[src/rtl/fetch_pc_stage.sv]
// Instruction-fetch stage: PC register, stall/redirect handling, IF/ID pipeline
// register and saturating fetch/stall performance counters.
module fetch_pc_stage #(
  parameter logic [63:0] RESET_VECTOR = 64'h0000_0000_0000_0000,
  parameter logic [31:0] NOP_INSTR    = 32'h0000_0013
) (
  input  logic        clk,
  input  logic        rst_n,
  input  logic [63:0] pc_plus4_i,
  input  logic        stall_i,
  input  logic        redirect_i,
  input  logic [63:0] redirect_target_i,
  input  logic [31:0] instr_i,
  output logic [63:0] pc_o,
  output logic [63:0] if_id_pc_o,
  output logic [63:0] if_id_pc_plus4_o,
  output logic [31:0] if_id_instr_o,
  output logic        if_id_valid_o,
  output logic        misalign_o,
  output logic [31:0] fetch_cnt_o,
  output logic [31:0] stall_cnt_o
);

  typedef enum logic {BOOT, RUN} state_e;

  state_e      state_q, state_d;
  logic [63:0] pc_q, pc_d;
  logic [63:0] if_id_pc_q, if_id_pc_d;
  logic [63:0] if_id_pc_plus4_q, if_id_pc_plus4_d;
  logic [31:0] if_id_instr_q, if_id_instr_d;
  logic        if_id_valid_q, if_id_valid_d;
  logic        misalign_q, misalign_d;
  logic [31:0] fetch_cnt_q, fetch_cnt_d;
  logic [31:0] stall_cnt_q, stall_cnt_d;

  always_ff @(posedge clk) begin
    if (!rst_n) begin
      state_q          <= BOOT;
      pc_q             <= RESET_VECTOR;
      if_id_pc_q       <= 64'd0;
      if_id_pc_plus4_q <= 64'd0;
      if_id_instr_q    <= NOP_INSTR;
      if_id_valid_q    <= 1'b0;
      misalign_q       <= 1'b0;
      fetch_cnt_q      <= 32'd0;
      stall_cnt_q      <= 32'd0;
    end else begin
      state_q          <= state_d;
      pc_q             <= pc_d;
      if_id_pc_q       <= if_id_pc_d;
      if_id_pc_plus4_q <= if_id_pc_plus4_d;
      if_id_instr_q    <= if_id_instr_d;
      if_id_valid_q    <= if_id_valid_d;
      misalign_q       <= misalign_d;
      fetch_cnt_q      <= fetch_cnt_d;
      stall_cnt_q      <= stall_cnt_d;
    end
  end

  always_comb begin
    state_d          = state_q;
    pc_d             = pc_q;
    if_id_pc_d       = if_id_pc_q;
    if_id_pc_plus4_d = if_id_pc_plus4_q;
    if_id_instr_d    = if_id_instr_q;
    if_id_valid_d    = if_id_valid_q;
    misalign_d       = 1'b0;
    fetch_cnt_d      = fetch_cnt_q;
    stall_cnt_d      = stall_cnt_q;

    unique case (state_q)
      // No EX instruction exists yet, so stall/redirect are meaningless here.
      BOOT: state_d = RUN;
      RUN: begin
        if (redirect_i) begin
          pc_d             = {redirect_target_i[63:2], 2'b00};
          if_id_pc_d       = 64'd0;
          if_id_pc_plus4_d = 64'd0;
          if_id_instr_d    = NOP_INSTR;
          if_id_valid_d    = 1'b0;
          misalign_d       = |redirect_target_i[1:0];
        end else if (stall_i) begin
          if (stall_cnt_q != 32'hFFFF_FFFF) stall_cnt_d = stall_cnt_q + 32'd1;
        end else begin
          pc_d             = pc_plus4_i;
          if_id_pc_d       = pc_q;
          if_id_pc_plus4_d = pc_plus4_i;
          if_id_instr_d    = instr_i;
          if_id_valid_d    = 1'b1;
          if (fetch_cnt_q != 32'hFFFF_FFFF) fetch_cnt_d = fetch_cnt_q + 32'd1;
        end
      end
      default: state_d = BOOT;
    endcase
  end

  assign pc_o             = pc_q;
  assign if_id_pc_o       = if_id_pc_q;
  assign if_id_pc_plus4_o = if_id_pc_plus4_q;
  assign if_id_instr_o    = if_id_instr_q;
  assign if_id_valid_o    = if_id_valid_q;
  assign misalign_o       = misalign_q;
  assign fetch_cnt_o      = fetch_cnt_q;
  assign stall_cnt_o      = stall_cnt_q;

endmodule

[config.mk]
export PLATFORM = asap7
export DESIGN_NAME = fetch_pc_stage
export DESIGN_NICKNAME = d
export VERILOG_FILES = /design/src/rtl/fetch_pc_stage.sv
export SDC_FILE = /design/constraint.sdc
export NUM_CORES = 1
export LEC_CHECK = 0
export BUFFER_PORTS_ARGS = -buffer_cell BUFx2_ASAP7_75t_R
export CAP_MARGIN = 40
export CORE_ASPECT_RATIO = 1.5
export CORE_MARGIN = 1
export CORE_UTILIZATION = 50
export CORNER = BC
export DETAILED_ROUTE_END_ITERATION = 6
export PLACE_DENSITY = 0.87
export SYNTH_ARGS = -nofsm -noshare
export SYNTH_HDL_FRONTEND = slang
export SYNTH_SLANG_ARGS = --single-unit
export TNS_END_PERCENT = 30
[constraint.sdc]
# times in ps, capacitances in fF
create_clock -name clk -period 251 [get_ports clk]
set_input_delay 12.55 -clock clk [delete_from_list [all_inputs] [get_ports clk]]
set_output_delay 12.55 -clock clk [all_outputs]
set_load 1 [all_outputs]
==> results of run 1 <==
## per-stage QoR
step	cells	util (%)	setup TNS, ps	cell area (sq um)
floorplan	1493	-	0	189
detailed placement	2056	60.2	-0.162	224
global route	2500	70.0	-27.2	260
CTS	2492	69.9	0	260
global placement	2056	60.2	0	224
finish	2500	70.0	-128	260
## flip-flops by register name (all words and copies together) (netlist names)
name / count
if_id_valid_o: 1
if_id_instr_o: 32
if_id_pc_o: 64
state_q: 1
pc_o: 64
if_id_pc_plus4_o: 62
stall_cnt_o: 32
fetch_cnt_o: 32
misalign_o: 1
## per-layer routing
layer | vias to the layer above | wire, um
M7 | - | 0
M6 | 0 | 0
M5 | 2 | 315
M4 | 301 | 829
M3 | 1700 | 2900
M2 | 9056 | 1830
M1 | 6473 | -
## worst max-delay path: stages, from the launching register on
cell                  delay [ps]
DFFHQNx1_ASAP7_75t_R          43
INVx1_ASAP7_75t_R             20
AND3x2_ASAP7_75t_R            23
BUFx6f_ASAP7_75t_R            20
AO22x1_ASAP7_75t_R            53
BUFx2_ASAP7_75t_R             15
AND2x2_ASAP7_75t_R            14
## power by group
| part | leakage (nW) | internal (mW) | switching, mW |
|---|---|---|---|
| Sequential | 47.3 | 1.80 | 0.0248 |
| Combinational | 114 | 0.341 | 0.267 |
| Clock | 5.73 | 0.623 | 0.617 |
## synthesized netlist by cell type (3+ instances only)
cell type             number
OAI21x1_ASAP7_75t_R       20
OR4x1_ASAP7_75t_R         21
BUFx6f_ASAP7_75t_R         3
OR2x2_ASAP7_75t_R         15
BUFx2_ASAP7_75t_R        101
OA211x2_ASAP7_75t_R       53
NOR3x1_ASAP7_75t_R         5
DFFHQNx1_ASAP7_75t_R     289
OR3x1_ASAP7_75t_R         65
AO21x1_ASAP7_75t_R        46
XNOR2x1_ASAP7_75t_R        5
AO22x1_ASAP7_75t_R       157
NOR2x1_ASAP7_75t_R         9
INVx1_ASAP7_75t_R        293
AND2x2_ASAP7_75t_R       216
OAI22x1_ASAP7_75t_R        3
AND3x1_ASAP7_75t_R        24
XNOR2x2_ASAP7_75t_R       17
OR5x1_ASAP7_75t_R          9
NAND2x1_ASAP7_75t_R       55
OA21x2_ASAP7_75t_R        77
## final cells by class
class,instances,area share (%)
sequential,289,32.4
multi-input combinational,806,32.3
timing repair buffer,912,26.1
inverter,293,4.93
clock buffer,22,2.13
tap,174,1.95
clock inverter,4,0.235
## what timing repair did
action	4_1_cts	5_1_grt
endpoints found under the hold margin	166	5
setup buffers	0	3
resized for setup	0	1
endpoints found under the setup margin	0	20
hold buffers	410	5
## layout by cell type, fill, tap and decap left out, types with 4 or more instances in the layout
| cell type | Yosys | routed |
|---|---|---|
| OR3x1_ASAP7_75t_R | 65 | 65 |
| BUFx6f_ASAP7_75t_R | 3 | 7 |
| OA21x2_ASAP7_75t_R | 77 | 77 |
| OA211x2_ASAP7_75t_R | 53 | 53 |
| DFFHQNx1_ASAP7_75t_R | 289 | 288 |
| OR4x1_ASAP7_75t_R | 21 | 21 |
| AO21x1_ASAP7_75t_R | 46 | 45 |
| XNOR2x1_ASAP7_75t_R | 5 | 5 |
| AND3x1_ASAP7_75t_R | 24 | 23 |
| BUFx16f_ASAP7_75t_R | 0 | 12 |
| NOR2x1_ASAP7_75t_R | 9 | 9 |
| BUFx3_ASAP7_75t_R | 1 | 36 |
| OR2x2_ASAP7_75t_R | 15 | 15 |
| XNOR2x2_ASAP7_75t_R | 17 | 17 |
| NOR3x1_ASAP7_75t_R | 5 | 5 |
| BUFx4f_ASAP7_75t_R | 0 | 4 |
| OAI21x1_ASAP7_75t_R | 20 | 20 |
| NAND2x1_ASAP7_75t_R | 55 | 55 |
| AO22x1_ASAP7_75t_R | 157 | 157 |
| AND2x2_ASAP7_75t_R | 216 | 216 |
| OR5x1_ASAP7_75t_R | 9 | 9 |
| INVx1_ASAP7_75t_R | 293 | 292 |
| BUFx2_ASAP7_75t_R | 101 | 867 |
## worst paths after layout
check             slack (ps)  depth (start not counted)                         start                                end
setup / recovery         -14                          6               state_q$_DFF_P_  if_id_pc_plus4_o[55]$_SDFFE_PN0P_
hold / removal             1                          5         redirect_target_i[56]              pc_o[56]$_SDFFE_PN0P_
setup reg to reg         -14                          6               state_q$_DFF_P_  if_id_pc_plus4_o[55]$_SDFFE_PN0P_
hold reg to reg           40                          1  fetch_cnt_o[31]$_SDFFE_PN0P_       fetch_cnt_o[31]$_SDFFE_PN0P_
## cell families after synthesis
logic type	Yosys count	share of synthesized area [%]
buffers and inverters	398	11.0
xor gates and xnor gates	22	1.91
DFF	289	44.6
and+or+nand+nor	422	20.1
AOI/OAI and AO/OA	362	22.5
==> impl_metrics.sql, run 1 <==
INSERT INTO impl_metrics (metric_group, metric, value, unit) VALUES
('synth', 'synth.avg_cell_area', '0.127', 'sq um'),
('synth', 'netlist.area_leader.share', '44.6', '%'),
('route', 'route.final.wire_length', '5870', 'um'),
('cts', 'clkLatencyLatePin', '65', 'ps'),
('global_routing', 'grt_pass1_wl', '8840', 'um'),
('timing', 'final.hold.worst_slack', '1.38', 'ps'),
('global_routing', 'globalRoute.totalOverflow', '0', ''),
('die', 'coreArea', '372', 'sq um'),
('power_and_ir_drop', 'power_per_cell_area', '14100', 'nW/um^2'),
('synth', 'synth_fp_nets', '1657', ''),
('worst_hold_path', 'min_path_type', 'in -> reg', ''),
('cts', 'tritoncts', 'done', ''),
('timing', 'final_min_period_over_clock_period', '105', '%'),
('timing', 'final.setup_skew', '6.61', 'ps'),
('power_and_ir_drop', 'p_leak', '167', 'nW'),
('place', 'detailedPlacementHpwl', '3540', 'um'),
('global_routing', 'grt_max_degree', '93', ''),
('die', 'fp.dieArea', '461', 'sq um'),
('synth', 'synth.yosys.seq_area_share', '44.6', '%'),
('global_routing', 'via_count_of_the_first_global_routing_pass', '16500', ''),
('synth', 'syn_inst', '1493', ''),
('global_routing', 'use_m2', '29.9', '%'),
('synth', 'netlist_area', '189', 'sq um'),
('timing', 'max_slew.worst_pin.slew', '230', 'ps'),
('final_layout', 'layout.area.seq', '84.3', 'sq um'),
('timing', 'setup_violations', '15', ''),
('die', 'design.portCount', '454', ''),
('timing', 'timing.final.ws_setup', '-13.6', 'ps'),
('route', 'post_drt_wl_per_cell', '2.35', 'um'),
('synth', 'ys_ff_latch', '289', ''),
('global_routing', 'busiest_layer', 'M3', ''),
('status', 'outcome', 'finished, violations left', ''),
('synth', 'synth_cell_types', '28', ''),
('die', 'die_w', '17.9', 'um'),
('run', 'cap_violations', '0', ''),
('power_and_ir_drop', 'ir_drop', '8.89', 'mV'),
('setup_path', 'path_max_fanout', '90', ''),
('setup_path', 'end_kind', 'register', ''),
('timing', 'worst_case_headroom_to_the_max_slew_limit', '28.2', '%'),
('timing', 'final_max_tran_viols', '0', ''),
('synth', 'synth.yosys.warnings', '1', ''),
('die', 'die_h', '25.8', 'um'),
('final_layout', 'area_delta_synth_final', '37.7', '%'),
('route', 'number_of_antenna_violating_nets_in_the_routed_design', '0', ''),
('cts', 'cts.sinks', '289', ''),
('final_layout', 'drive_above_1_share', '56.9', '%'),
('route', 'num_vias', '17500', ''),
('die', 'core.rowCount', '87', ''),
('setup_path', 'timing.critical_path.required', '310', 'ps'),
('synth', 'synthFlopType', 'DFFHQNx1_ASAP7_75t_R', ''),
('die', 'floorplan.initialDensity', '50.8', '%'),
('global_routing', 'grt_use_m3', '30.8', '%'),
('cts', 'cts-htree-levels', '1', ''),
('timing', 'finalWorstPathRequiredPeriod', '265', 'ps'),
('final_layout', 'fin_nets', '2481', ''),
('cts', 'clock_tree.root_cell', 'BUFx8_ASAP7_75t_R', ''),
('timing', 'fmaxAchievable', '3.78', 'GHz'),
('setup_path', 'critPathArrivalTime', '323', 'ps'),
('global_routing', 'gr-usage-all-layers', '14.6', '%'),
('global_routing', 'gr-usage-m4', '5.44', '%'),
('route', 'drt_first_iter_violations', '340', ''),
('route', 'detail_route.first_pass.iterations', '4', ''),
('power_and_ir_drop', 'design_power_total', '3.67', 'mW'),
('synth', 'ys_async_sr_fraction', '0', '%'),
('status', 'failed_checks', 'setup timing', ''),
('cts', 'tritoncts.num_buffers', '15', ''),
('timing', 'hold_viol', '0', ''),
('setup_path', 'cp-start-kind', 'register', ''),
('timing', 'rsz0062_at_grt', 'yes', ''),
('final_layout', 'antenna_cells_inserted', '0', ''),
('cts', 'clkSlewWorstSetupHoldPaths', '19', 'ps'),
('route', 'detail_route.vias_per_cell', '7.01', ''),
('route', 'detail_route.drc_violations', '0', ''),
('final_layout', 'fill_cells', '1361', ''),
('place', 'place_worst_setup_slack', '-0.162', 'ps'),
('setup_path', 'worst_setup_path_type', 'reg -> reg', ''),
('synth', 'synth_largest_area_cell', 'DFFHQNx1_ASAP7_75t_R', ''),
('synth', 'cell_types_occupying_the_most_area_after_synthesis', 'DFFHQNx1_ASAP7_75t_R, AO22x1_ASAP7_75t_R, AND2x2_ASAP7_75t_R', ''),
('place', 'place.gp.congestion', '0.588', ''),
('final_layout', 'multiInputGateArea', '84.0', 'sq um'),
('place', 'numPortBuffers', '453', ''),
('cts', 'max-clock-path-buffers', '3', '');
Power figures use the tool's default switching activity.
==> run 2, diff against run 1 <==
Settings changed: ABC_CLOCK_PERIOD_IN_PS set to 251, CORE_UTILIZATION 50 to 53, PLACE_DENSITY 0.87 to 0.91.
==> impl_metrics.sql, run 2 (synthesized netlist as in run 1, its figures left out) <==
INSERT INTO impl_metrics (metric_group, metric, value, unit) VALUES
('cts', 'post_cts_resized', '0', ''),
('final_layout', 'area_delta_synth_final', '37.0', '%'),
('die', 'core.rowCount', '85', ''),
('setup_path', 'rr_worst_depth', '7', ''),
('timing', 'max_slew.worst_pin.slew', '135', 'ps'),
('setup_path', 'crit-reg2reg-capture', 'fetch_cnt_o[31]$_SDFFE_PN0P_', ''),
('timing', 'final.hold.worst_slack', '-0.184', 'ps'),
('setup_path', 'crit_family', 'simple AND/OR/NAND/NOR gates', ''),
('setup_path', 'timing.critical_path.required', '304', 'ps'),
('cts', 'clkSlewWorstSetupHoldPaths', '20', 'ps'),
('power_and_ir_drop', 'power_per_cell_area', '13900', 'nW/um^2'),
('global_routing', 'grt_pass1_wl', '9310', 'um'),
('final_layout', 'antenna_cells_inserted', '0', ''),
('setup_path', 'reg2reg_slack', '11', 'ps'),
('global_routing', 'grt_max_degree', '54', ''),
('global_routing', 'gr-usage-all-layers', '16.4', '%'),
('global_routing', 'globalRoute.totalOverflow', '0', ''),
('timing', 'hold_viol', '1', ''),
('timing', 'final_min_period_over_clock_period', '95.8', '%'),
('route', 'm3RoutedLength', '3160', 'um'),
('status', 'outcome', 'finished, violations left', ''),
('cts', 'clkLatencyLatePin', '63', 'ps'),
('timing', 'totalNegativeSetupSlack', '0', 'ps'),
('worst_hold_path', 'min_path_type', 'in -> reg', ''),
('final_layout', 'most_common_cell_after_layout_fill_and_taps_aside', 'BUFx2_ASAP7_75t_R', ''),
('timing', 'rsz0062_at_grt', 'no', ''),
('timing', 'setup_violations', '0', ''),
('setup_path', 'critPathLaunch', 'fetch_cnt_o[3]$_SDFFE_PN0P_', ''),
('setup_path', 'crit_buf_inv', '1', ''),
('cts', 'cts.sinks', '289', ''),
('final_layout', 'layout_common_cells', 'BUFx2_ASAP7_75t_R, INVx1_ASAP7_75t_R, DFFHQNx1_ASAP7_75t_R', ''),
('die', 'coreArea', '353', 'sq um'),
('route', 'num_vias', '17900', ''),
('setup_path', 'cpPeakStageDelay', '42', 'ps'),
('timing', 'worst_case_headroom_to_the_max_slew_limit', '57.8', '%'),
('die', 'fp.dieArea', '438', 'sq um'),
('timing', 'fmaxAchievable', '4.16', 'GHz'),
('setup_path', 'critical_path.endpoint', 'fetch_cnt_o[31]$_SDFFE_PN0P_', ''),
('final_layout', 'fin_nets', '2473', ''),
('timing', 'final_max_tran_viols', '0', ''),
('cts', 'max-clock-path-buffers', '3', ''),
('die', 'design.portCount', '454', ''),
('place', 'place.gp.congestion', '0.593', ''),
('cts', 'tritoncts', 'done', ''),
('power_and_ir_drop', 'p_leak', '166', 'nW'),
('route', 'detailroute.wirelength.m4', '886', 'um'),
('route', 'detail_route.vias_per_cell', '7.18', ''),
('die', 'floorplan.initialDensity', '53.5', '%'),
('setup_path', 'crit_path_cell_chain', 'OR5x1, OR5x1, AO31x2, BUFx6f, OR3x1, OR3x1, AOI21x1', ''),
('final_layout', 'finish.utilization', '73.3', '%'),
('final_layout', 'fill_cells', '1155', ''),
('die', 'die_w', '17.4', 'um'),
('run', 'cap_violations', '0', ''),
('timing', 'finalWorstPathRequiredPeriod', '240', 'ps'),
('route', 'number_of_antenna_violating_nets_in_the_routed_design', '0', ''),
('setup_path', 'path_max_fanout', '12', ''),
('route', 'detail_route.first_pass.iterations', '4', ''),
('power_and_ir_drop', 'ir_drop', '9.75', 'mV'),
('timing', 'final.setup_skew', '6.03', 'ps'),
('route', 'drt_first_iter_violations', '302', ''),
('status', 'failed_checks', 'hold timing', ''),
('setup_path', 'end_kind', 'register', ''),
('setup_path', 'critPathArrivalTime', '293', 'ps'),
('die', 'die_h', '25.1', 'um'),
('cts', 'cts-htree-levels', '1', ''),
('route', 'post_drt_wl_per_cell', '2.50', 'um'),
('global_routing', 'via_count_of_the_first_global_routing_pass', '16900', ''),
('cts', 'tritoncts.num_buffers', '15', ''),
('route', 'detail_route.drc_violations', '0', ''),
('place', 'numPortBuffers', '453', ''),
('place', 'detailedPlacementHpwl', '3530', 'um'),
('setup_path', 'worst_setup_path_type', 'reg -> reg', ''),
('setup_path', 'timing.rr.start', 'fetch_cnt_o[3]$_SDFFE_PN0P_', ''),
('setup_path', 'crit_path_top_delay_cell', 'DFFHQNx1_ASAP7_75t_R', ''),
('setup_path', 'cp-start-kind', 'register', ''),
('route', 'detail_route.wirelength.m2', '1790', 'um'),
('cts', 'clock_tree.root_cell', 'BUFx8_ASAP7_75t_R', ''),
('final_layout', 'drive_above_1_share', '56.7', '%'),
('setup_path', 'worst-path-stages', '7', ''),
('route', 'route.final.wire_length', '6210', 'um');
-- run 2: layer usage --
| layer | part of all wire [%] | track usage, % |
|---|---|---|
| M7 | 0.14 | 0.229 |
| M6 | 0 | 0 |
| M5 | 5.9 | 6.14 |
| M4 | 14 | 5.69 |
| M3 | 51 | 35.8 |
| M2 | 29 | 31.9 |
-- run 2: timing repair --
action	4_1_cts	5_1_grt
setup buffers	0	0
hold buffers	401	2
endpoints found under the hold margin	160	2
-- run 2: layout make-up --
| class | instances | area (sq um) | share of cell area (%) |
|---|---|---|---|
| clock buffers | 20 | 4.94 | 1.91 |
| clock inverters | 5 | 0.671 | 0.259 |
| inverters | 293 | 12.8 | 4.96 |
| multi-input cells | 806 | 84.0 | 32.5 |
| flip-flops and latches | 289 | 84.3 | 32.6 |
| well taps | 170 | 4.96 | 1.92 |
| repair buffers | 904 | 67.2 | 25.9 |
-- run 2: worst min path at each step --
| stage | startpoint | end | slack (ps) | cells past startpoint |
|---|---|---|---|---|
| after floorplan | rst_n | state_q$_DFF_P_ | 3 | 0 |
| after global placement | instr_i[1] | if_id_instr_o[1]$_SDFFE_PN1P_ | 29 | 3 |
| after detailed placement | instr_i[0] | if_id_instr_o[0]$_SDFFE_PN1P_ | 29 | 3 |
| after CTS | redirect_target_i[16] | pc_o[16]$_SDFFE_PN0P_ | 0.5 | 5 |
| after global routing | redirect_target_i[17] | pc_o[17]$_SDFFE_PN0P_ | 0.1 | 5 |
| final | redirect_target_i[17] | pc_o[17]$_SDFFE_PN0P_ | -0.2 | 5 |
-- run 2: metrics by stage --
step / std cells / cell area, sq um / setup slack [ps] / total power [mW]
3_5_place_dp: 2059 / 224 / 11.9 / 2.33
2_1_floorplan: 1493 / 189 / 14.6 / 2.18
6_report: 2487 / 259 / 10.5 / 3.61
4_1_cts: 2485 / 259 / 15.4 / 3.57
3_3_place_gp: 2059 / 224 / 14.6 / 2.33
5_1_grt: 2487 / 259 / 6.12 / 3.66
-- run 2: worst register-to-register path, stage by stage, from the launching register on --
cell and delay, ps:
DFFHQNx1_ASAP7_75t_R 42, OR5x1_ASAP7_75t_R 38, OR5x1_ASAP7_75t_R 39, AO31x2_ASAP7_75t_R 27
BUFx6f_ASAP7_75t_R 21, OR3x1_ASAP7_75t_R 29, OR3x1_ASAP7_75t_R 24, AOI21x1_ASAP7_75t_R 9
-- run 2: report_power, final --
| group | internal, mW | switching, mW |
|---|---|---|
| Combinational | 0.338 | 0.275 |
| Sequential | 1.80 | 0.0264 |
| Clock | 0.557 | 0.611 |
| Total | 2.69 | 0.912 |
